$ cat src/rtl/polybius_pkg.sv
// Shared definitions for the Polybius stream cipher.
// - The "DANIEL"-keyed 5x5 square, with J folded onto I. It is held as a
//   26-entry letter->code table and a 25-entry square for code->letter.
// - ASCII bounds, the FSM state type and the lookup result struct.
// Codes are decimal row*10+col, each digit 1..5 (D=11 ... Z=55).
package polybius_pkg;

  localparam logic [7:0] ASCII_A = 8'h41;
  localparam logic [7:0] ASCII_Z = 8'h5A;

  typedef enum logic [1:0] {
    ST_IDLE = 2'd0,
    ST_LOAD = 2'd1,
    ST_RUN  = 2'd2
  } state_e;

  typedef struct packed {
    logic       vld;
    logic [7:0] val;
  } lut_res_t;

  // Indexed by letter - 'A'. J shares I's code.
  localparam logic [7:0] CODE_TABLE [26] = '{
    8'd12, 8'd22, 8'd23, 8'd11, 8'd15, 8'd24, 8'd25, 8'd31, 8'd14,
    8'd14, 8'd32, 8'd21, 8'd33, 8'd13, 8'd34, 8'd35, 8'd41, 8'd42,
    8'd43, 8'd44, 8'd45, 8'd51, 8'd52, 8'd53, 8'd54, 8'd55
  };

  // Row-major square. Index (row-1)*5 + (col-1).
  localparam logic [7:0] SQUARE [25] = '{
    "D", "A", "N", "I", "E",
    "L", "B", "C", "F", "G",
    "H", "K", "M", "O", "P",
    "Q", "R", "S", "T", "U",
    "V", "W", "X", "Y", "Z"
  };

  function automatic logic is_letter(input logic [7:0] c);
    return (c >= ASCII_A) && (c <= ASCII_Z);
  endfunction

  function automatic lut_res_t letter_to_code(input logic [7:0] c);
    lut_res_t   r;
    logic [4:0] off;
    off   = 5'(c - ASCII_A);
    r.vld = is_letter(c);
    r.val = r.vld ? CODE_TABLE[off] : 8'd0;
    return r;
  endfunction

  // A code is only a letter if both decimal digits lie in 1..5.
  function automatic lut_res_t code_to_letter(input logic [7:0] code);
    lut_res_t   r;
    logic [7:0] tens;
    logic [7:0] units;
    logic [4:0] idx;
    tens  = code / 8'd10;
    units = code % 8'd10;
    r.vld = (tens >= 8'd1) && (tens <= 8'd5) && (units >= 8'd1) && (units <= 8'd5);
    idx   = 5'((tens - 8'd1) * 8'd5 + (units - 8'd1));
    r.val = r.vld ? SQUARE[idx] : 8'd0;
    return r;
  endfunction

endpackage

$ cat src/rtl/polybius_lut.sv
// Combinational Polybius lookup in either direction.
// Ports:
//   enc_i  : 1 = letter->code, 0 = code->letter
//   data_i : ASCII letter or decimal code
//   data_o : code or letter; 0 when invalid
//   vld_o  : input was a legal letter / code
module polybius_lut
  import polybius_pkg::*;
(
  input  logic       enc_i,
  input  logic [7:0] data_i,
  output logic [7:0] data_o,
  output logic       vld_o
);

  lut_res_t res;

  always_comb begin
    res = enc_i ? letter_to_code(data_i) : code_to_letter(data_i);
  end

  assign data_o = res.val;
  assign vld_o  = res.vld;

endmodule

$ cat src/rtl/polybius_stream_cipher.sv
// Streaming Polybius cipher. Each byte is encrypted or decrypted against a
// serially loaded secret, one byte per cycle with a latency of one.
// Ports:
//   i_w_clk, i_w_rst_n            : clock, async active-low reset
//   i_w_key_start/valid/data/last : secret load stream (restart + bytes)
//   o_w_key_loaded, o_r_key_err   : secret usable / sticky load error
//   i_w_in_valid/data/mode/last, o_w_in_ready     : text/cipher input
//   o_r_out_valid/data/last/err, i_w_out_ready    : registered result
module polybius_stream_cipher
  import polybius_pkg::*;
#(
  parameter int p_secret_max_length = 16,
  parameter int p_lut_registered    = 0
) (
  input  logic       i_w_clk,
  input  logic       i_w_rst_n,
  input  logic       i_w_key_start,
  input  logic       i_w_key_valid,
  input  logic [7:0] i_w_key_data,
  input  logic       i_w_key_last,
  output logic       o_w_key_loaded,
  output logic       o_r_key_err,
  input  logic       i_w_in_valid,
  output logic       o_w_in_ready,
  input  logic [7:0] i_w_in_data,
  input  logic       i_w_in_mode,
  input  logic       i_w_in_last,
  output logic       o_r_out_valid,
  input  logic       i_w_out_ready,
  output logic [7:0] o_r_out_data,
  output logic       o_r_out_last,
  output logic       o_r_out_err
);

  localparam int IW = (p_secret_max_length > 1) ? $clog2(p_secret_max_length) : 1;
  localparam int LW = $clog2(p_secret_max_length + 1);

  generate
    if (p_lut_registered != 0) begin : g_lut_reg_reserved
      $error("p_lut_registered = 1 is reserved; only 0 is implemented");
    end
  endgenerate

  state_e        state_q;
  logic [7:0]    key_q [p_secret_max_length];
  logic [LW-1:0] key_len_q;
  logic          key_err_q;
  logic [IW-1:0] kidx_q;
  logic          out_valid_q, out_last_q, out_err_q;
  logic [7:0]    out_data_q;

  // Lookups: key letter -> code, and data letter -> code or difference -> letter.
  logic [7:0] key_code, dec_diff, data_lut_in, data_lut_out;
  logic       key_code_vld, data_lut_vld;

  assign dec_diff    = i_w_in_data - key_code;
  assign data_lut_in = i_w_in_mode ? i_w_in_data : dec_diff;

  polybius_lut u_key_lut (
    .enc_i  (1'b1),
    .data_i (key_q[kidx_q]),
    .data_o (key_code),
    .vld_o  (key_code_vld)
  );

  polybius_lut u_data_lut (
    .enc_i  (i_w_in_mode),
    .data_i (data_lut_in),
    .data_o (data_lut_out),
    .vld_o  (data_lut_vld)
  );

  logic       res_err;
  logic [7:0] res_data;

  // The unsigned difference wraps on underflow, so underflow is flagged
  // before the digit check.
  always_comb begin
    res_err  = !key_code_vld || !data_lut_vld ||
               (!i_w_in_mode && (i_w_in_data < key_code));
    res_data = 8'd0;
    if (!res_err) res_data = i_w_in_mode ? (data_lut_out + key_code) : data_lut_out;
  end

  logic accept, kidx_wrap, key_wr_ok;

  assign o_w_key_loaded = (state_q == ST_RUN);
  assign o_w_in_ready   = (state_q == ST_RUN) && (!out_valid_q || i_w_out_ready);
  assign accept         = i_w_in_valid && o_w_in_ready;
  assign kidx_wrap      = (LW'(kidx_q) == key_len_q - LW'(1));
  assign key_wr_ok      = (key_len_q < LW'(p_secret_max_length)) && is_letter(i_w_key_data);

  // Key FSM and key RAM. key_start wins over everything, in every state.
  always_ff @(posedge i_w_clk or negedge i_w_rst_n) begin
    if (!i_w_rst_n) begin
      state_q   <= ST_IDLE;
      key_len_q <= '0;
      key_err_q <= 1'b0;
      for (int i = 0; i < p_secret_max_length; i++) key_q[i] <= 8'd0;
    end else if (i_w_key_start) begin
      state_q   <= ST_LOAD;
      key_len_q <= '0;
      key_err_q <= 1'b0;
    end else if (state_q == ST_LOAD && i_w_key_valid) begin
      if (!key_wr_ok) begin
        state_q   <= ST_IDLE;
        key_err_q <= 1'b1;
      end else begin
        key_q[key_len_q[IW-1:0]] <= i_w_key_data;
        key_len_q                <= key_len_q + LW'(1);
        if (i_w_key_last) state_q <= ST_RUN;
      end
    end
  end

  // Output stage and key index. A new key drops any pending result.
  always_ff @(posedge i_w_clk or negedge i_w_rst_n) begin
    if (!i_w_rst_n) begin
      out_valid_q <= 1'b0;
      out_data_q  <= 8'd0;
      out_last_q  <= 1'b0;
      out_err_q   <= 1'b0;
      kidx_q      <= '0;
    end else if (i_w_key_start) begin
      out_valid_q <= 1'b0;
      kidx_q      <= '0;
    end else if (accept) begin
      out_valid_q <= 1'b1;
      out_data_q  <= res_data;
      out_last_q  <= i_w_in_last;
      out_err_q   <= res_err;
      kidx_q      <= (i_w_in_last || kidx_wrap) ? '0 : kidx_q + IW'(1);
    end else if (i_w_out_ready) begin
      out_valid_q <= 1'b0;
    end
  end

  assign o_r_key_err   = key_err_q;
  assign o_r_out_valid = out_valid_q;
  assign o_r_out_data  = out_data_q;
  assign o_r_out_last  = out_last_q;
  assign o_r_out_err   = out_err_q;

endmodule

$ cat config.mk
export PLATFORM = asap7
export DESIGN_NAME = polybius_stream_cipher
export DESIGN_NICKNAME = d
export VERILOG_FILES = /design/src/rtl/polybius_pkg.sv /design/src/rtl/polybius_lut.sv /design/src/rtl/polybius_stream_cipher.sv
export SDC_FILE = /design/constraint.sdc
export NUM_CORES = 1
export LEC_CHECK = 0
export BUFFER_PORTS_ARGS = -buffer_cell BUFx2_ASAP7_75t_R
export CAP_MARGIN = 20
export CORE_UTILIZATION = 60
export CORNER = WC
export DETAILED_ROUTE_END_ITERATION = 10
export PLACE_DENSITY = 0.88
export SYNTH_ARGS = -nofsm -noshare
export SYNTH_HDL_FRONTEND = slang
export SYNTH_SLANG_ARGS = --single-unit
$ cat constraint.sdc
# times in ps, capacitances in fF
create_clock -name i_w_clk -period 3440 [get_ports i_w_clk]
set_clock_uncertainty 5 [all_clocks]
set_input_delay 516 -clock i_w_clk [delete_from_list [all_inputs] [get_ports i_w_clk]]
set_output_delay 516 -clock i_w_clk [all_outputs]
set_load 0.5 [all_outputs]
==> results.cfg, run 1 <==
[drt]
wl_per_cell_um = 2.20
initialDrtViolationCount = 255
routed-wl-m3_um = 1780
totalWireLength_um = 3300
dr.pass1.iters = 4
route.layer.m2.wl_um = 1080
dr_wl_m4_um = 377
route.vias.total = 11900
viasPerCell = 7.98
drc_errors = 0
ant_nets = 0

[clock_tree]
clk_pin_slew_worst_paths_ps = 25
cts_max_level = 4
cts.repair.resized = 0
clock_sinks = 150
clk_latency_ps = 128
ctsLongestPathBuffers = 2
cts-root-buf = BUFx4
cts_buffers = 17
hold_buffers = 0
cts_tree = built
postCtsSetupBuffers = 0

[floorplan]
die_h_um = 18.5
start_util_pct = 61.1
io_pins = 39
design.die.area_um2 = 340
coreArea_um2 = 266
rows = 60
die_w_um = 18.5

[power]
power.density_mw_per_mm2 = 1340
p_leak_nw = 1840
vdd_ir_drop_max_mv = 4.25

[synthesis]
ys_seq_area_share_pct = 35.0
synthesis.area_um2 = 162
yosysWarnings = 1
synth_top_cell_by_area = DFFASRHQNx1
netlist_instances = 1232
netlist.area_leader.share_pct = 35.0
async_reset_ff_share_pct = 100
ys.flop_type = DFFASRHQNx1
ys_ff_latch = 150
synth_area_per_cell_um2 = 0.132
synth_cell_types = 51
synth_area_leaders = DFFASRHQNx1 35%, NAND2x1 8.6%, OA21x2 6.3%

[finish]
final_cell_mix = 159 x NAND2x1, 150 x DFFASRHQNx1, 150 x TIEHIx1
fin_util_pct = 65.6
layout_commonest_cell = NAND2x1
postLayoutCellArea_um2 = 174
area_delta_synth_final_pct = 7.38
final_nets = 1393
drive_gt1_share_pct = 29.4
seq_area_um2 = 56.9
multiInputGateArea_um2 = 93.6
antennaDiodeCount = 0
fillers = 1310

[grt]
grt_max_degree = 97
grt_pass1_wl_um = 5230
grt_overflow = 0
gr-usage-all-layers_pct = 11.6
grt_pass1_vias = 10500

[sta]
rsz0062_at_grt = no
finalMaxSlewViolations = 0
setup_viol = 0
post-route-min-period_ps = 2501
hold_viol = 0
fmax_mhz = 400
post-route-period-util_pct = 72.7
fin_setup_tns_ps = 0
max-slew-margin-rel_pct = 23.8
worst-slew-pin-transition_ps = 244

[setup_path]
cpMaxStageDelayCell = AND5x1
max_stage_delay_ps = 124
worstSetupPathType = register to register
required_ps = 3526
path_max_fanout = 64
endpoint_kind = register
worstPathArrival_ps = 2587
startpoint_type = register

[place]
io_buffers = 37
place.gp.congestion = 0.584
dpl.hpwl_um = 2430
place_area_um2 = 169

[min_path]
min_path_type = register to register

[job]
cap_viol_max_count = 0

[outcome]
status = complete, no violations
[kinds of logic after synthesis]
family / Yosys count / synth area share, %
xor+xnor: 33 / 3.27
compound gates: 357 / 25.2
flops: 150 / 35.0
other cells: 2 / 0.0539
simple gates: 495 / 28.3
fa+ha+maj: 8 / 0.871
buf+inv: 187 / 7.27
[flip-flops by register name (all words and copies together), names as in the netlist]
signal and flops:
kidx_q 4, state_q 2, o_r_out_last 1, o_r_key_err 1, o_r_out_valid 1, key_len_q 5, o_r_out_err 1, key_q 128
o_r_out_data 7
[routing by layer]
layer	up-vias	GRT usage, %	share of wire [%]
M7	-	0	0
M6	0	0	0
M5	0	2.36	1.9
M4	59	2.10	11
M3	897	25.6	54
M2	6594	26.4	33
M1	4392	-	-
[power by group]
| group | internal (mW) | total, mW | switching, mW |
|---|---|---|---|
| logic | 0.0744 | 0.165 | 0.0894 |
| registers | 0.0308 | 0.0316 | 0.000421 |
| clock network | 0.0198 | 0.0377 | 0.0178 |
| total | 0.125 | 0.234 | 0.108 |
[critical path, delay by kind of cell (launching register included)]
| kind | cells | cell delay (ps) |
|---|---|---|
| compound gates | 15 | 827 |
| xor+xnor | 3 | 192 |
| fa+ha+maj | 3 | 136 |
| buf+inv | 3 | 230 |
| flops | 1 | 82 |
| simple gates | 17 | 935 |
[metrics by stage]
stage	cells	hold WS, ps	power [mW]	setup WS (ps)
2_1_floorplan	1381	71.9	0.188	1290
3_3_place_gp	1464	75.7	0.194	1042
3_5_place_dp	1464	74.7	0.195	1005
4_1_cts	1496	75.8	0.233	995
5_1_grt	1496	78.8	0.242	882
6_report	1496	75.7	0.234	939
[area by class of cell]
cell class	count	share of cell area (%)
tie	151	3.79
tap	120	2.01
inverter	108	2.73
multi-input combinational	893	53.7
sequential	150	32.6
clock inverter	13	1.17
clock buffer	19	2.15
timing repair buffer	42	1.85
[final timing paths]
path                           start              end  slack, ps  cells after the start
min in group asynchronous  i_w_rst_n       key_q[124]        415                      1
min                        key_q[30]        key_q[30]         76                      1
max                        kidx_q[0]  o_r_out_data[5]        939                     41
max in group asynchronous  i_w_rst_n        key_q[19]       2804                      2
min reg2reg                key_q[30]        key_q[30]         76                      1
max reg2reg                kidx_q[0]  o_r_out_data[5]        939                     41
[cells in the mapped netlist, types with 4 or more instances]
master,number
OR3x1,32
BUFx6f,9
AOI211x1,10
NAND3x1,6
NAND2x1,159
OAI21x1,30
XOR2x2,6
AOI22x1,7
NOR3x1,9
OA33x2,5
INVx1,105
AO31x2,5
AND4x1,26
AO22x1,7
AND2x2,86
BUFx3,8
OR4x1,28
XNOR2x2,26
AO21x1,90
AND5x1,8
AO221x1,7
AND3x1,43
AO33x2,8
OA31x2,4
OA211x2,45
OA21x2,100
FAx1,5
NOR2x1,58
AOI21x1,18
AO211x2,5
OR5x1,7
DFFASRHQNx1,150
AO32x1,11
BUFx2,57
OR2x2,27
(Power assumes the default switching activity.)
==> inputs of run 2 (changes only) <==
--- a/config.mk
+++ b/config.mk
@@ -7,10 +7,10 @@
 export LEC_CHECK = 0
 export BUFFER_PORTS_ARGS = -buffer_cell BUFx2_ASAP7_75t_R
 export CAP_MARGIN = 20
-export CORE_UTILIZATION = 60
+export CORE_UTILIZATION = 57
 export CORNER = WC
 export DETAILED_ROUTE_END_ITERATION = 10
-export PLACE_DENSITY = 0.88
+export PLACE_DENSITY = 0.87
 export SYNTH_ARGS = -nofsm -noshare
 export SYNTH_HDL_FRONTEND = slang
 export SYNTH_SLANG_ARGS = --single-unit
==> constraint.sdc (replaced) <==
# times in ps, capacitances in fF
create_clock -name i_w_clk -period 2140 [get_ports i_w_clk]
set_clock_uncertainty 5 [all_clocks]
set_input_delay 321 -clock i_w_clk [delete_from_list [all_inputs] [get_ports i_w_clk]]
set_output_delay 321 -clock i_w_clk [all_outputs]
set_load 0.5 [all_outputs]
==> run 2 against run 1 <==
Combinational power rose by 76%; routed wire length rose by 3.9%; count of clock-buffer cells in the layout rose by 4; critical path depth fell by 1; critical path type unchanged; sequential cell count did not move.
==> results.cfg, run 2 (synthesized netlist as in run 1, its figures left out) <==
[place]
place_ws_ps = -72.9
dpl.hpwl_um = 2500
place_inst = 1496
place_area_um2 = 171
io_buffers = 37
place.gp.congestion = 0.613

[drt]
initialDrtViolationCount = 304
drc_errors = 0
ant_nets = 0
viasPerCell = 7.86
totalWireLength_um = 3430
wl_per_cell_um = 2.19
route.vias.total = 12300
dr.pass1.iters = 4

[power]
finalPower_mw = 0.401
vdd_ir_drop_max_mv = 2.31
p_leak_nw = 1950
switching_power_mw = 0.177
power.density_mw_per_mm2 = 2230
intPower_mw = 0.222
swShare_pct = 44.2
p_seq_share_pct = 12.6
pwr-share-comb_pct = 72.5
power_frac_clock_pct = 14.8

[finish]
postLayoutCellArea_um2 = 180
largest_reg_flops = 128
drive_gt1_share_pct = 32.7
final_cell_mix = 159 x NAND2x1, 150 x DFFASRHQNx1, 150 x TIEHIx1
regMostFlops = key_q
final_nets = 1454
area_delta_synth_final_pct = 10.6
antennaDiodeCount = 0
fillers = 1361
layout_commonest_cell = NAND2x1
stdcell_count = 1561

[floorplan]
io_pins = 39
rows = 62
start_util_pct = 57.6
coreArea_um2 = 282
die_w_um = 18.9
design.die.area_um2 = 356
die_h_um = 18.9

[clock_tree]
cts_tree = built
ctsLongestPathBuffers = 2
clock_sinks = 150
hold_buffers = 0
clk_latency_ps = 128
clk_pin_slew_worst_paths_ps = 23
cts_buffers = 17
cts-root-buf = BUFx4
cts_max_level = 4

[sta]
setup_viol = 0
finalMaxSlewViolations = 0
worst-slew-pin-transition_ps = 252
hold_viol = 0
fin_ws_ps = 55.7
max-slew-margin-rel_pct = 21.3
whs_ps = 77.0
fmax_mhz = 480
post-route-period-util_pct = 97.4
post-route-min-period_ps = 2084

[grt]
grt_pass1_wl_um = 5440
grt_max_degree = 77
gr-usage-all-layers_pct = 11.6
grt_overflow = 0
grt_pass1_vias = 11000

[setup_path]
worst-r2r-cell-count = 40
worstSetupPathType = register to register
required_ps = 2226
startpoint_type = register
r2r-end = o_r_out_data[5]
endpoint_kind = register
max_stage_delay_ps = 106
worstPathArrival_ps = 2170
r2r-start = kidx_q[2]
path_max_fanout = 14
cp_common_cell = OA211x2
cpMaxStageDelayCell = DFFASRHQNx1
reg2reg_slack_ps = 56

[min_path]
hp-start = key_q[118]
min_path_type = register to register
hold_path_depth = 1
holdPathEnd = key_q[118]

[outcome]
status = complete, no violations

[job]
cap_viol_max_count = 0
-- run 2: cell count changes in the layout (fill, tap and decap cells not counted), sizes merged --
cell | previous run | this run
INV | 118 | 117
CKINVDC | 3 | 0
BUF | 61 | 125
AND5 | 8 | 9
-- run 2: layer usage --
layer  track usage, %  wire length [um]  share of wire [%]  vias to the layer above
M7                  0                 0                  0                        -
M6                  0                 0                  0                        0
M5               3.11               101                2.9                        0
M4               1.90               387                 11                       98
M3               25.3              1840                 54                      997
M2               25.8              1090                 32                     6657
M1                  -                 -                  -                     4518
-- run 2: repair_timing --
| action | in CTS | in global routing |
|---|---|---|
| endpoints found under the hold margin | 0 | 0 |
| pin swaps | 4 | 26 |
| gates cloned | 1 | 1 |
| setup buffers | 5 | 26 |
| gates resized for setup | 11 | 12 |
| setup endpoints to repair | 6 | 6 |
-- run 2: area by class of cell --
| class | count | area [um2] | share of cell area (%) |
|---|---|---|---|
| Tie cell | 151 | 6.60 | 3.68 |
| Timing Repair Buffer | 102 | 8.35 | 4.65 |
| Clock inverter | 9 | 0.773 | 0.430 |
| Inverter | 108 | 4.81 | 2.68 |
| Tap cell | 124 | 3.62 | 2.01 |
| Sequential cell | 150 | 56.9 | 31.7 |
| Multi-Input combinational cell | 894 | 94.2 | 52.5 |
| Clock buffer | 23 | 4.33 | 2.41 |
-- run 2: worst max-delay path by stage --
stage                            endpoint  slack (ps)      start
after CTS                 o_r_out_data[4]           2  kidx_q[0]
after global routing      o_r_out_data[5]          -6  kidx_q[1]
final                     o_r_out_data[5]          56  kidx_q[2]
after floorplan           o_r_out_data[4]          14  kidx_q[0]
after detailed placement  o_r_out_data[5]         -73  kidx_q[0]
after global placement    o_r_out_data[5]         -43  kidx_q[0]
-- run 2: power by group through the flow --
stage | registers [mW] | clock network (mW) | logic, mW
4_1_cts | 0.0507 | 0.0596 | 0.269
6_report | 0.0507 | 0.0595 | 0.291
3_3_place_gp | 0.0519 | 0 | 0.262
5_1_grt | 0.0508 | 0.0617 | 0.304
3_5_place_dp | 0.0519 | 0 | 0.266
2_1_floorplan | 0.0517 | 0 | 0.249
-- run 2: per-stage QoR --
step | utilization, % | TNS (ps)
5_1_grt | 63.7 | -10.8
2_1_floorplan | - | 0
3_3_place_gp | 60.6 | -100
6_report | 63.7 | 0
4_1_cts | 62.7 | 0
3_5_place_dp | 60.6 | -210
-- run 2: critical path, delay by kind of cell (launching register included) --
| family | cells | cell delay (ps) |
|---|---|---|
| xor+xnor | 3 | 188 |
| simple gates | 16 | 777 |
| fa+ha+maj | 3 | 130 |
| buf+inv | 2 | 90 |
| flops | 1 | 106 |
| compound gates | 16 | 741 |
==> inputs of run 3 (changes only) <==
--- a/config.mk
+++ b/config.mk
@@ -5,6 +5,7 @@
 export SDC_FILE = /design/constraint.sdc
 export NUM_CORES = 1
 export LEC_CHECK = 0
+export ABC_AREA = 1
 export BUFFER_PORTS_ARGS = -buffer_cell BUFx2_ASAP7_75t_R
 export CAP_MARGIN = 20
 export CORE_UTILIZATION = 57
==> run 3 against run 2 <==
Synthesized cell count is 10% higher; count of clock-buffer cells in the layout shrank 2; sequential power increased by 12%; area after synthesis grew 5.6%; routed wire length is 0.73% higher; critical endpoint is now o_r_out_data[4]; die area up 5.0%; sequential share of layout area fell by 2.2 points; critical path type unchanged.
==> results.cfg, run 3 <==
[floorplan]
design.die.area_um2 = 374
rows = 63
coreArea_um2 = 294
die_w_um = 19.3
die_h_um = 19.3
io_pins = 39
start_util_pct = 58.3

[sta]
fmax_mhz = 478
setup_viol = 0
fin_ws_ps = 47.2
worst-slew-pin-transition_ps = 247
max-slew-margin-rel_pct = 22.9
finalMaxSlewViolations = 0
hold_viol = 0
post-route-min-period_ps = 2093
post-route-period-util_pct = 97.8

[synthesis]
synth_area_leaders = DFFASRHQNx1 33%, NOR2x1 13%, OAI21x1 8.1%
synth_cell_types = 46
netlist_instances = 1361
synth_most_common_cell = NOR2x1
ys_seq_area_share_pct = 33.2
async_reset_ff_share_pct = 100
yosysWarnings = 1
netlist_top_cells_count = 256 x NOR2x1, 177 x INVx1, 150 x DFFASRHQNx1, 126 x AO21x1, 119 x OAI21x1
netlist.area_leader.share_pct = 33.2
synth_top_cell_by_area = DFFASRHQNx1
synthesis.area_um2 = 171
synth_area_per_cell_um2 = 0.126
ys_ff_latch = 150
ys.flop_type = DFFASRHQNx1

[place]
dpl.hpwl_um = 2410
place_area_um2 = 180
place.gp.congestion = 0.569
place_inst = 1634
place_ws_ps = -77.2
io_buffers = 37

[finish]
regMostFlops = key_q
antennaDiodeCount = 0
postLayoutCellArea_um2 = 193
drive_gt1_share_pct = 21.1
area_delta_synth_final_pct = 12.5
stdcell_count = 1748
layout_commonest_cell = NOR2x1
largest_reg_flops = 128
final_nets = 1639
final_cell_mix = 249 x NOR2x1, 170 x INVx1, 150 x DFFASRHQNx1, 150 x TIEHIx1, 126 x AO21x1

[drt]
dr.pass1.iters = 4
drc_errors = 0
route.vias.total = 12300
wl_per_cell_um = 1.97
ant_nets = 0
dr_wl_m4_um = 361
routed-wl-m3_um = 1900
initialDrtViolationCount = 270
totalWireLength_um = 3450
route.layer.m2.wl_um = 1140
viasPerCell = 7.01

[setup_path]
cpMaxStageDelayCell = DFFASRHQNx1
max_stage_delay_ps = 103
path_max_fanout = 17
endpoint_kind = register
startpoint_type = register
cp_common_cell = OAI21x1
worstPathArrival_ps = 2181
required_ps = 2228
worstSetupPathType = register to register

[job]
cap_viol_max_count = 0

[outcome]
status = complete, no violations

[clock_tree]
clock_sinks = 150
cts_buffers = 17
cts-root-buf = BUFx4
cts_max_level = 4
clk_latency_ps = 127
clk_pin_slew_worst_paths_ps = 25
cts_tree = built
ctsLongestPathBuffers = 2

[power]
vdd_ir_drop_max_mv = 3.99
finalPower_mw = 0.433
power.density_mw_per_mm2 = 2240
p_leak_nw = 2000

[grt]
gr-usage-all-layers_pct = 11.1
grt_overflow = 0
grt_pass1_vias = 10900
grt_max_degree = 102
grt_pass1_wl_um = 5350

[min_path]
min_path_type = register to register
run 3: cell types whose count changed in the layout (fill, tap and decap cells not counted), moves of 42 or more:
cell,before,now
AND2x2,84,40
AOI21x1,18,99
INVx1,104,170
NAND2x1,159,107
NOR2x1,57,249
OA211x2,45,3
OA21x2,100,27
OAI21x1,30,119
run 3: layout make-up:
cell class | instances | area (um2)
clock buffer | 21 | 4.02
clock inverter | 11 | 0.875
fill | 1333 | 101
inverter | 191 | 8.86
multi-input combinational | 956 | 99.6
sequential | 150 | 56.9
tap | 126 | 3.67
tie | 151 | 6.60
timing repair buffer | 141 | 12.1
timing repair inverter | 1 | 0.321
run 3: final timing paths:
kind	to	cells past startpoint	slack [ps]	from
max	o_r_out_data[4]	55	47	kidx_q[0]
max in group asynchronous	key_q[94]	2	1663	i_w_rst_n
min in group asynchronous	key_q[68]	1	226	i_w_rst_n
min reg2reg	key_q[14]	1	76	key_q[14]
max reg2reg	o_r_out_data[4]	55	47	kidx_q[0]
min	key_q[14]	1	76	key_q[14]
run 3: logic make-up after synthesis:
family | Yosys count | share of synthesized area [%]
other | 2 | 0.0510
DFF | 150 | 33.2
xor gates and xnor gates | 29 | 2.73
adders and majority gates | 6 | 0.672
AOI/OAI and AO/OA | 388 | 24.3
and+or+nand+nor | 533 | 30.1
buffers and inverters | 253 | 9.05
run 3: worst max-delay path: cells and delay by family, from the launching register on:
family                   cells  cell delay, ps
buffers and inverters       11             360
flip-flops                   1             103
AND/OR/NAND/NOR             14             393
XOR/XNOR                     8             445
adder cells (fa/ha/maj)      3             121
AO/OA/AOI/OAI               19             608
run 3: per-stage QoR:
stage | setup TNS, ps | hold WS (ps) | util [%]
3_5_place_dp | -200 | 76.5 | 61.1
3_3_place_gp | -50.2 | 75.0 | 61.1
2_1_floorplan | 0 | 72.1 | -
4_1_cts | 0 | 76.9 | 63.4
6_report | 0 | 75.8 | 65.6
5_1_grt | -63.6 | 78.0 | 65.6
run 3: what timing repair did:
item	CTS	global route
gates resized for setup	18	37
pin swaps	12	40
setup endpoints to repair	6	6
hold buffers	0	0
gates cloned	1	3
setup buffers	16	62
run 3: layer usage:
layer | part of all wire [%] | vias up | GRT usage (%)
M1 | - | 4688 | -
M2 | 33 | 6668 | 25.2
M3 | 55 | 847 | 25.0
M4 | 10 | 57 | 1.70
M5 | 1.4 | 0 | 1.74
M6 | 0 | 0 | 0
M7 | 0 | - | 0
run 3: report_power, final:
part | total [mW] | switching, mW | internal [mW]
logic | 0.319 | 0.193 | 0.125
registers | 0.0567 | 0.00150 | 0.0548
clock network | 0.0578 | 0.0255 | 0.0322
